`src/rtl/rv_pipe_pkg.sv`:
```
// Shared pipeline-control definitions: controller state encoding, divider latency
// and the bundle of pipeline-register controls produced by the hazard unit.
package rv_pipe_pkg;

    typedef enum logic [1:0] {
        ST_RUN      = 2'd0,
        ST_DIV_WAIT = 2'd1,
        ST_MEM_WAIT = 2'd2
    } state_e;

    localparam int DIV_CYCLES = 32;
    localparam int DIV_CNT_W  = $clog2(DIV_CYCLES);
    localparam logic [DIV_CNT_W-1:0] DIV_CNT_INIT = DIV_CNT_W'(DIV_CYCLES - 1);

    typedef struct packed {
        logic pc_en;
        logic if_id_en;
        logic id_ex_en;
        logic ex_ma_en;
        logic ma_wb_en;
        logic if_id_flush;
        logic id_ex_flush;
        logic ex_ma_flush;
        logic ma_wb_flush;
        logic div_start;
    } ctrl_t;

    localparam ctrl_t CTRL_NORMAL = '{pc_en: 1'b1, if_id_en: 1'b1, id_ex_en: 1'b1,
                                      ex_ma_en: 1'b1, ma_wb_en: 1'b1, default: 1'b0};
    // Whole front end frozen; only the MA->WB stage moves, carrying a bubble.
    localparam ctrl_t CTRL_MEM = '{ma_wb_en: 1'b1, ma_wb_flush: 1'b1, default: 1'b0};
    localparam ctrl_t CTRL_DIV_HOLD = '{ex_ma_en: 1'b1, ma_wb_en: 1'b1,
                                        ex_ma_flush: 1'b1, default: 1'b0};
    localparam ctrl_t CTRL_DIV_START = '{ex_ma_en: 1'b1, ma_wb_en: 1'b1,
                                         ex_ma_flush: 1'b1, div_start: 1'b1, default: 1'b0};
    localparam ctrl_t CTRL_BRANCH = '{pc_en: 1'b1, if_id_en: 1'b1, id_ex_en: 1'b1,
                                      ex_ma_en: 1'b1, ma_wb_en: 1'b1, if_id_flush: 1'b1,
                                      id_ex_flush: 1'b1, default: 1'b0};
    localparam ctrl_t CTRL_LOAD_USE = '{id_ex_en: 1'b1, ex_ma_en: 1'b1, ma_wb_en: 1'b1,
                                        id_ex_flush: 1'b1, default: 1'b0};

endpackage

```
`src/rtl/load_use_detect.sv`:
```
// Flags an ID instruction that reads the destination of a load still in EX.
module load_use_detect (
    input  logic [4:0] id_rs1,
    input  logic [4:0] id_rs2,
    input  logic       id_uses_rs1,
    input  logic       id_uses_rs2,
    input  logic [4:0] ex_rd,
    input  logic [1:0] ex_mr,
    input  logic       ex_reg_en,
    output logic       load_use
);

    logic ex_is_load_wr;

    // x0 is hard-wired zero, so a load targeting it never creates a dependency.
    assign ex_is_load_wr = (ex_mr != 2'd0) && ex_reg_en && (ex_rd != 5'd0);

    assign load_use = ex_is_load_wr &&
                      ((id_uses_rs1 && (id_rs1 == ex_rd)) ||
                       (id_uses_rs2 && (id_rs2 == ex_rd)));

endmodule

```
`src/rtl/pipeline_hazard_ctrl.sv`:
```
// Pipeline hazard controller: prioritises memory, divide, branch and load-use
// hazards into register enables/flushes, and sequences the multi-cycle divide.
module pipeline_hazard_ctrl (
    input  logic        CLK,
    input  logic        RESET,
    input  logic [4:0]  ID_RS1,
    input  logic [4:0]  ID_RS2,
    input  logic        ID_USES_RS1,
    input  logic        ID_USES_RS2,
    input  logic [4:0]  EX_RD,
    input  logic [1:0]  EX_MR,
    input  logic        EX_REG_EN,
    input  logic        EX_BRANCH_TAKEN,
    input  logic        EX_IS_DIV,
    input  logic        MA_MEM_REQ,
    input  logic        MEM_READY,
    output logic        PC_EN,
    output logic        IF_ID_EN,
    output logic        ID_EX_EN,
    output logic        EX_MA_EN,
    output logic        MA_WB_EN,
    output logic        IF_ID_FLUSH,
    output logic        ID_EX_FLUSH,
    output logic        EX_MA_FLUSH,
    output logic        MA_WB_FLUSH,
    output logic        DIV_START,
    output logic [1:0]  STATE,
    output logic [31:0] STALL_CNT
);

    import rv_pipe_pkg::*;

    state_e                 state_q, state_d;
    logic [DIV_CNT_W-1:0]   div_cnt_q, div_cnt_d;
    logic [31:0]            stall_cnt_q, stall_cnt_d;
    logic                   mem_stall;
    logic                   load_use;
    ctrl_t                  ctrl;

    load_use_detect u_load_use_detect (
        .id_rs1      (ID_RS1),
        .id_rs2      (ID_RS2),
        .id_uses_rs1 (ID_USES_RS1),
        .id_uses_rs2 (ID_USES_RS2),
        .ex_rd       (EX_RD),
        .ex_mr       (EX_MR),
        .ex_reg_en   (EX_REG_EN),
        .load_use    (load_use)
    );

    assign mem_stall = MA_MEM_REQ && !MEM_READY;

    always_comb begin
        // NOTE: every signal gets a default first so no path can infer a latch.
        ctrl      = CTRL_NORMAL;
        state_d   = state_q;
        div_cnt_d = div_cnt_q;

        case (state_q)
            ST_DIV_WAIT: begin
                // The divider keeps counting through memory stalls; only capture waits.
                if (div_cnt_q != '0) begin
                    div_cnt_d = div_cnt_q - DIV_CNT_W'(1);
                    ctrl      = mem_stall ? CTRL_MEM : CTRL_DIV_HOLD;
                end else if (mem_stall) begin
                    ctrl = CTRL_MEM;
                end else begin
                    state_d = ST_RUN;
                end
            end
            default: begin
                // MEM_WAIT with memory ready decodes exactly like RUN.
                if (mem_stall) begin
                    ctrl    = CTRL_MEM;
                    state_d = ST_MEM_WAIT;
                end else if (EX_IS_DIV) begin
                    ctrl      = CTRL_DIV_START;
                    state_d   = ST_DIV_WAIT;
                    div_cnt_d = DIV_CNT_INIT;
                end else begin
                    state_d = ST_RUN;
                    if (EX_BRANCH_TAKEN) begin
                        ctrl = CTRL_BRANCH;
                    end else if (load_use) begin
                        ctrl = CTRL_LOAD_USE;
                    end
                end
            end
        endcase

        stall_cnt_d = stall_cnt_q;
        if (!ctrl.pc_en && (stall_cnt_q != '1)) begin
            stall_cnt_d = stall_cnt_q + 32'd1;
        end
    end

    // NOTE: sequential state uses non-blocking assignments so all flops update together.
    always_ff @(posedge CLK or posedge RESET) begin
        if (RESET) begin
            state_q     <= ST_RUN;
            div_cnt_q   <= '0;
            stall_cnt_q <= '0;
        end else begin
            state_q     <= state_d;
            div_cnt_q   <= div_cnt_d;
            stall_cnt_q <= stall_cnt_d;
        end
    end

    assign PC_EN       = ctrl.pc_en;
    assign IF_ID_EN    = ctrl.if_id_en;
    assign ID_EX_EN    = ctrl.id_ex_en;
    assign EX_MA_EN    = ctrl.ex_ma_en;
    assign MA_WB_EN    = ctrl.ma_wb_en;
    assign IF_ID_FLUSH = ctrl.if_id_flush;
    assign ID_EX_FLUSH = ctrl.id_ex_flush;
    assign EX_MA_FLUSH = ctrl.ex_ma_flush;
    assign MA_WB_FLUSH = ctrl.ma_wb_flush;
    assign DIV_START   = ctrl.div_start;
    assign STATE       = state_q;
    assign STALL_CNT   = stall_cnt_q;

endmodule

```
`config.mk`:
```
export PLATFORM = ihp-sg13g2
export DESIGN_NAME = pipeline_hazard_ctrl
export DESIGN_NICKNAME = d
export VERILOG_FILES = /design/src/rtl/rv_pipe_pkg.sv /design/src/rtl/load_use_detect.sv /design/src/rtl/pipeline_hazard_ctrl.sv
export SDC_FILE = /design/constraint.sdc
export NUM_CORES = 1
export LEC_CHECK = 0
export ABC_AREA = 1
export BUFFER_PORTS_ARGS = -buffer_cell sg13g2_buf_2
export CORE_ASPECT_RATIO = 1.5
export CORE_MARGIN = 25
export CORE_UTILIZATION = 56
export CTS_BUF_LIST = sg13g2_buf_4 sg13g2_buf_8 sg13g2_buf_16
export CTS_CLUSTER_DIAMETER = 40
export DETAILED_ROUTE_END_ITERATION = 10
export PLACE_DENSITY = 0.89
export SYNTH_ARGS = -nofsm -noshare
export SYNTH_HDL_FRONTEND = slang
export SYNTH_SLANG_ARGS = --single-unit
```
`constraint.sdc`:
```
create_clock -name CLK -period 5.7 [get_ports CLK]
set_input_delay 0.855 -clock CLK [delete_from_list [all_inputs] [get_ports CLK]]
set_output_delay 0.855 -clock CLK [all_outputs]
set_load 0.02 [all_outputs]
```
* Word-level counts from Yosys, hierarchy flattened *
Cells that the tools add are included.

word-level totals
  word-level logic and storage cells = 46
  memory bits (read-only) = 0
  input bits = 26
  bits in registers = 39
  memories = 0
  bits in latches = 0
  output and inout bits = 44
  bits in writable memories = 0

cells by class
  order comparisons = 0
  add/sub/neg operators = 2
  reductions and logical operators = 16
  multiplexer cells = 17
  shift-type cells = 0
  multiply operators = 0
  div/mod/pow operators = 0
  bitwise logic cells = 0
  equality and inequality tests = 8

operator list
  operator                 count
  $mux W10                 7
  $add A32 B1 Y32 const B  1
  $ne A32 B32 Y1 const B   1
  $mux W5                  4
  $eq A5 B5 Y1             2
  $reduce_bool A5 Y1       2
  $mux W2                  4
  $logic_and A1 B1 Y1      7
  $mux W7                  1
  $ne A2 B2 Y1 const B     3
  $sub A5 B1 Y5 const B    1
  $reduce_bool A2 Y1       2
  $reduce_and A3 Y1        1
  $eq A2 B1 Y1 const B     1
  $logic_not A1 Y1         2
  $ne A2 B1 Y1 const B     1
  $reduce_and A2 Y1        1
  $logic_or A1 B1 Y1       1
  $mux W1                  1

* Depth between registers and ports, before layout *
Gate-level depths: netlist (run 1).

  depth after elaboration = 11
  mapped depth = 14
  gate-level depth less buffers = 14

* Modules after synthesis *
From an unflattened synthesis (run 1), not the netlist that was laid out.

unflattened totals
  cells, all modules = 325
  area, all modules = 4,447.0 um^2

by module, submodules not included
  module                cells an instance  times used  seq. area each (um^2)  area an instance (um^2)
  pipeline_hazard_ctrl  285                1           1,910.6                4,089.5
  load_use_detect       40                 1           0.0                    357.4

* Worst setup path after synthesis (run 1) *
No wires, ideal clock.

  path kind = input to output
  from = in EX_RD[3]
  to = out PC_EN
  stages on the path = 9
  path buffers = 1
  setup slack = 3,047 ps
  arrival time = 1,798 ps
  cells stage by stage = inv_1 nor2_1 nor4_1 nand4_1 nand2_1 nand2_1 a21oi_1 inv_1 buf_1

between the ends
  cells in the longest elaborated chain, start to end = 9
  elaborated cells on any way between the ends = 13

RTL lines
  item                                           RTL line                                      text
  from (decl)                                    pipeline_hazard_ctrl.sv:10                    input logic [4:0] EX_RD,
  $eq A5 B5 Y1, on equally long branches         load_use_detect.sv:19, load_use_detect.sv:20
  $logic_and A1 B1 Y1, on equally long branches  load_use_detect.sv:19, load_use_detect.sv:20
  $logic_or A1 B1 Y1                             load_use_detect.sv:19                         ((id_uses_rs1 && (id_rs1 == ex_rd)) ||
  $logic_and A1 B1 Y1 *                          load_use_detect.sv:18                         assign load_use = ex_is_load_wr &&
  $mux W10 *                                     pipeline_hazard_ctrl.sv:84                    end else if (load_use) begin
  $mux W10 *                                     pipeline_hazard_ctrl.sv:82                    if (EX_BRANCH_TAKEN) begin
  $mux W10 *                                     pipeline_hazard_ctrl.sv:76                    end else if (EX_IS_DIV) begin
  $mux W10 *                                     pipeline_hazard_ctrl.sv:73                    if (mem_stall) begin
  $mux W10 *                                     pipeline_hazard_ctrl.sv:59                    case (state_q)
  to (decl)                                      pipeline_hazard_ctrl.sv:17                    output logic PC_EN,

Mark *: on every way between the ends. The rest lies on a longest branch, timed or not.

* Worst setup path after layout (run 1) *
Same ends and word-level chain as after synthesis.

==> results of run 1 <==
-- cells by family (layout without fill, tap and decap cells) --
logic type | after synthesis | count (layout) | synth area share [%]
and+or+nand+nor | 175 | 175 | 34.92
buffers and inverters | 54 | 137 | 8.190
DFF | 39 | 39 | 45.39
AOI/OAI and AO/OA | 25 | 25 | 5.816
xor gates and xnor gates | 16 | 16 | 5.517
other | 1 | 1 | 0.1724
-- worst paths after layout --
path | startpoint | to | slack, ns | cells after the start
hold reg to reg | div_cnt_q[4] | div_cnt_q[4] | 0.30 | 2
setup reg to reg | STALL_CNT[2] | STALL_CNT[3] | 2.97 | 13
setup / recovery | EX_RD[3] | PC_EN | 2.94 | 10
max in group asynchronous | RESET | STALL_CNT[21] | 4.22 | 4
hold / removal | div_cnt_q[4] | div_cnt_q[4] | 0.30 | 2
min in group asynchronous | RESET | STALL_CNT[0] | 0.96 | 2
-- where the power goes --
part / total [W] / switching [W] / internal, W
clock network: 0.000116 / 0.0000574 / 0.0000583
logic: 0.000163 / 0.0000971 / 0.0000660
registers: 0.000454 / 0.0000267 / 0.000428
total: 0.000733 / 0.000181 / 0.000552
-- worst max-delay path: cells and delay by family --
family | cells | cell delay (ns)
AOI/OAI and AO/OA | 1 | 0.13
and+or+nand+nor | 5 | 0.47
buffers and inverters | 4 | 0.45
-- registers in the layout, indices dropped and copies added, names as in the netlist --
register / flops
STALL_CNT: 32
div_cnt_q: 5
STATE: 2
-- layout make-up --
| class | count | share of cell area [%] |
|---|---|---|
| Inverter | 44 | 4.823 |
| Tie cell | 1 | 0.1461 |
| Multi-Input combinational cell | 216 | 39.20 |
| Clock inverter | 1 | 0.1096 |
| Sequential cell | 39 | 38.47 |
| Clock buffer | 9 | 2.631 |
| Timing Repair Buffer | 83 | 14.61 |
-- layer usage --
layer   part of all wire (%)  GRT usage [%]  vias to the layer above  wire [µm]
Metal3                    43          9.901                       73       3772
Metal1                     -              -                     1199          -
Metal5                     0              0                        -          0
Metal4                   4.3        0.07511                        0        370
Metal2                    52          17.10                      918       4540
-- synthesized netlist by cell type --
| master | count | share of area [%] |
|---|---|---|
| nand2b_1 | 1 | 0.22 |
| nor2b_1 | 11 | 2.4 |
| buf_2 | 2 | 0.43 |
| xor2_1 | 4 | 1.4 |
| inv_1 | 44 | 5.7 |
| o21ai_1 | 7 | 1.5 |
| buf_4 | 4 | 1.4 |
| a22oi_1 | 4 | 1.0 |
| nand3_1 | 28 | 6.0 |
| nand3b_1 | 2 | 0.60 |
| nand4_1 | 10 | 2.6 |
| dfrbpq_1 | 39 | 45 |
| buf_1 | 4 | 0.69 |
| nor3_2 | 4 | 1.6 |
| a221oi_1 | 2 | 0.69 |
| nor4_1 | 3 | 0.78 |
| and2_1 | 4 | 0.86 |
| nor3_1 | 14 | 3.0 |
| tiehi | 1 | 0.17 |
| nor2_1 | 23 | 4.0 |
| nand2_1 | 75 | 13 |
| a21oi_1 | 12 | 2.6 |
| xnor2_1 | 12 | 4.1 |
-- metrics by stage --
stage                     setup slack (ns)  instance area (µm²)  util (%)  hold WS, ns  power [W]
after detailed placement             2.936                 4830     67.53       0.2888  0.0006243
after global routing                 2.674                 4966     69.43       0.3160  0.0007723
after CTS                            2.932                 4966     69.43       0.2950  0.0007395
after global placement               2.939                 4830     67.53       0.2819  0.0006160
final                                2.938                 4966     69.43       0.2963  0.0007333
after floorplan                      3.047                 4209         -       0.2691  0.0005628
==> results_dict.tcl, run 1 <==
set metrics [dict create \
    p_leak_nw 157.2 \
    port_buffers 68 \
    cp-end-kind "output port" \
    hold_viol_final 0 \
    rsz0062_at_grt "false" \
    syn_to_final_growth_pct 17.97 \
    final_cell_mix "nand2_1, buf_2, inv_1" \
    overflow 0 \
    hold_path.class "reg -> reg" \
    firstDrtPassIters 4 \
    cts_inserted_buffers 9 \
    register_area_um2 1911 \
    period_needed_ns 2.762 \
    ios 70 \
    grt_pass1_wl_um 13390 \
    die_w_um 120.8 \
    postCtsHoldBufs 0 \
    core_um2 7152 \
    cts.clk_slew.worst_paths_ns 0.04 \
    yosys_warnings 1 \
    fmax_mhz 362.0 \
    finClkSkew_ns 0.01146 \
    gp_congestion 0.5708 \
    instances_no_fill 393 \
    drt-total-wl_um 8684 \
    synth.distinct_cells 23 \
    final_net_count 420 \
    routedWlPerCell_um 22.10 \
    mostFrequentLayoutCell "nand2_1" \
    status "finished clean" \
    synth_seq_cells 39 \
    tns_ns 0 \
    drive_above_1_share_pct 20.61 \
    start_util_pct 58.85 \
    tap_cells 0 \
    cp.arrival_ns 1.91 \
    synthesis.area_um2 4209 \
    slowest_stage "inv_1" \
    fin_crit_sh_pct 48.46 \
    avgSynthCellArea_um2 13.58 \
    fp-row-count 27 \
    final-max-slew-violation-count 0 \
    ir_drop_mv 1.294 \
    worst_slew_pin_slew_ns 0.3291 \
    slew_headroom_pct 86.88 \
    post-route-drc-count 0 \
    path_class "in -> out" \
    die_h_um 156.2 \
    synthesis.nets 336 \
    grt_max_degree 9 \
    antenna_left 0 \
    worstSetupStartpointType "primary input" \
    place_hpwl_um 7342 \
    power_per_cell_area_nw_per_um2 147.7 \
    fillers 379 \
    cap_violations 0 \
    antenna_cells 0 \
    cts.sinks 39 \
    vias 2190 \
    clockRootBuffer "buf_4" \
    grt_pass1_vias 2056 \
    cts_resized 0 \
    cp_cell_sequence "buf_2, inv_1, nor2_1, nor4_1, nand4_1, nand2_1, nand2_1, a21oi_1, inv_1, buf_2" \
    placed_cells_incl_taps 383 \
    dieArea_um2 18870 \
    post-cts-setup-buffer-count 0 \
    initialDrtViolationCount 156 \
    clockBufferDepth 2 \
    antenna_found_initial 0 \
    cts_tree "built" \
    ys_seq_area_share_pct 45.39 \
    max_stage_delay_ns 0.18 \
    cp.required_ns 4.85 \
    grt_util_all_layers_pct 6.570 \
    multi_input_area_um2 1947 \
    path_max_fanout 8 \
    cts-htree-levels 3 \
    drv_fanout 0 \
    setup_viol 0 \
    syn_inst 310 \
    clock_latency_ns 0.23 \
    via_per_inst 5.573 \
]
Power figures use the tool's default switching activity.
==> inputs of run 2 (changes only) <==
--- a/config.mk
+++ b/config.mk
@@ -5,15 +5,15 @@
 export SDC_FILE = /design/constraint.sdc
 export NUM_CORES = 1
 export LEC_CHECK = 0
-export ABC_AREA = 1
+export ABC_AREA = 0
 export BUFFER_PORTS_ARGS = -buffer_cell sg13g2_buf_2
 export CORE_ASPECT_RATIO = 1.5
 export CORE_MARGIN = 25
-export CORE_UTILIZATION = 56
+export CORE_UTILIZATION = 47
 export CTS_BUF_LIST = sg13g2_buf_4 sg13g2_buf_8 sg13g2_buf_16
 export CTS_CLUSTER_DIAMETER = 40
 export DETAILED_ROUTE_END_ITERATION = 10
-export PLACE_DENSITY = 0.89
+export PLACE_DENSITY = 0.81
 export SYNTH_ARGS = -nofsm -noshare
 export SYNTH_HDL_FRONTEND = slang
 export SYNTH_SLANG_ARGS = --single-unit
==> constraint.sdc (replaced) <==
create_clock -name CLK -period 2.5 [get_ports CLK]
set_input_delay 0.375 -clock CLK [delete_from_list [all_inputs] [get_ports CLK]]
set_output_delay 0.375 -clock CLK [all_outputs]
set_load 0.02 [all_outputs]
==> run 2 against run 1 <==
Against the previous run: non-clock buffer count is the same; synthesized cell count shrank 31%; register-to-register slack lost 2.1 ns; clock skew shrank 0.0067 ns; highest routed layer unchanged; sequential power grew 140%.
==> results_dict.tcl, run 2 <==
set metrics [dict create \
    antenna_found_initial 0 \
    core_um2 7773 \
    antenna_left 0 \
    final_cell_mix "buf_2, dfrbpq_1, xnor2_1" \
    syn_inst 214 \
    final-max-slew-violation-count 0 \
    synthesis.nets 240 \
    fp-row-count 28 \
    cp.required_ns 2.12 \
    die_h_um 160.9 \
    clockBufferDepth 2 \
    synthFlopType "dfrbpq_1" \
    r2r_start "div_cnt_q[0]" \
    instances_no_fill 296 \
    r2r_setup_slack_ns 0.89 \
    worstSetupStartpointType "register" \
    synth_seq_cells 39 \
    cp.arrival_ns 1.37 \
    synth.largest_area_cell "dfrbpq_1" \
    setup_viol 0 \
    fillers 445 \
    gp_congestion 0.5443 \
    cts.sinks 39 \
    yosys_warnings 1 \
    fin_util_pct 58.31 \
    grt_util_all_layers_pct 5.344 \
    synth.area.top_cells "dfrbpq_1, xnor2_1, nand4_1" \
    fin_crit_sh_pct 69.84 \
    ios 70 \
    drive_above_1_share_pct 26.69 \
    postCtsHoldBufs 0 \
    port_buffers 68 \
    die_w_um 123.9 \
    cts-htree-levels 3 \
    stdcell_area_um2 4532 \
    via_per_inst 5.568 \
    grt_pass1_vias 1738 \
    final_net_count 323 \
    period_needed_ns 1.746 \
    cts_inserted_buffers 9 \
    grt_max_degree 9 \
    reg2reg_to "STALL_CNT[30]" \
    tap_cells 0 \
    synth_top_area_share_pct 49.62 \
    place_hpwl_um 6232 \
    tns_ns 0 \
    overflow 0 \
    dieArea_um2 19930 \
    grt_pass1_wl_um 11640 \
    worst_slew_pin_slew_ns 0.2879 \
    hold_path.class "reg -> reg" \
    start_util_pct 49.53 \
    path_class "reg -> out" \
    vias 1648 \
    largest_reg_flops 32 \
    slew_headroom_pct 88.52 \
    avgSynthCellArea_um2 17.99 \
    finClkSkew_ns 0.004791 \
    place_area_um2 4396 \
    fmax_mhz 572.7 \
    placed_cells_incl_taps 286 \
    synth.distinct_cells 29 \
    post-cts-setup-buffer-count 0 \
    antenna_cells 0 \
    syn_to_final_growth_pct 17.72 \
    status "finished clean" \
    rsz0062_at_grt "false" \
    clockRootBuffer "buf_4" \
    clock_latency_ns 0.22 \
    cts_resized 0 \
    power_per_cell_area_nw_per_um2 370.9 \
    synth.most_common_cell "dfrbpq_1" \
    cap_violations 0 \
    post-route-drc-count 0 \
    firstDrtPassIters 4 \
    cts.clk_slew.worst_paths_ns 0.04 \
    routedWlPerCell_um 25.12 \
    p_leak_nw 222.1 \
    hold_viol_final 0 \
    synth_top_cells_by_count "dfrbpq_1, xnor2_1, nand4_1" \
    path_max_fanout 8 \
    finalPower_w 0.001681 \
    drv_fanout 0 \
    initialDrtViolationCount 100 \
    cp-end-kind "output port" \
    drt-total-wl_um 7436 \
    synthesis.area_um2 3850 \
    r2r_cells 8 \
    mostFrequentLayoutCell "buf_2" \
    startpoint "div_cnt_q[0]" \
    ir_drop_mv 2.782 \
    cts_tree "built" \
    cp-endpoint "PC_EN" \
    ys_seq_area_share_pct 49.62 \
]
## run 2: critical path, stage by stage (launching register included)
cell and delay, ns:
dfrbpq_1 0.24, nor4_1 0.27, nand3_1 0.18, a21oi_1 0.13
o21ai_1 0.15, inv_1 0.08, buf_2 0.11
## run 2: cell type report
cell class                 count  area, µm²  area share (%)
timing repair buffer          83      725.8           16.01
clock buffer                   9      130.6           2.882
clock inverter                 1      5.443          0.1201
tie                            1      7.258          0.1601
sequential                    39       1911           42.15
inverter                      14      76.20           1.681
multi-input combinational    149       1677           36.99
## run 2: cells by family after synthesis
kind of cell	share of synthesized area (%)
xor+xnor	15.08
other cells	0.1885
simple gates	23.04
compound gates	4.474
flops	49.62
mux	0.9425
buf+inv	6.645
## run 2: stage by stage
| stage | hold WS [ns] | setup slack (ns) |
|---|---|---|
| floorplan | 0.2730 | 0.7875 |
| global placement | 0.2818 | 0.7308 |
| detailed placement | 0.2831 | 0.6467 |
| CTS | 0.2931 | 0.7403 |
| global route | 0.3209 | 0.5946 |
| finish | 0.2897 | 0.7539 |
## run 2: power breakdown
part	internal [W]	switching, W	total (W)
registers	0.000995	0.0000711	0.00107
logic	0.000153	0.000204	0.000357
clock network	0.000133	0.000126	0.000258
total	0.00128	0.000401	0.00168
## run 2: worst min-delay path by stage
stage	slack, ns	cells past startpoint	start	endpoint
2_1_floorplan	0.27	1	div_cnt_q[2]	div_cnt_q[2]
3_3_place_gp	0.28	1	STALL_CNT[17]	STALL_CNT[17]
3_5_place_dp	0.28	1	STALL_CNT[25]	STALL_CNT[25]
4_1_cts	0.29	1	STALL_CNT[25]	STALL_CNT[25]
5_1_grt	0.32	1	STALL_CNT[11]	STALL_CNT[11]
6_report	0.29	1	STALL_CNT[25]	STALL_CNT[25]
## run 2: per-layer routing
| metal | global-route usage (%) | vias up | wire (µm) | part of all wire, % |
|---|---|---|---|---|
| Metal3 | 7.601 | 4 | 3117 | 42 |
| Metal4 | 0 | 0 | 32 | 0.43 |
| Metal2 | 14.62 | 708 | 4286 | 58 |
| Metal5 | 0 | - | 0 | 0 |
| Metal1 | - | 936 | - | - |
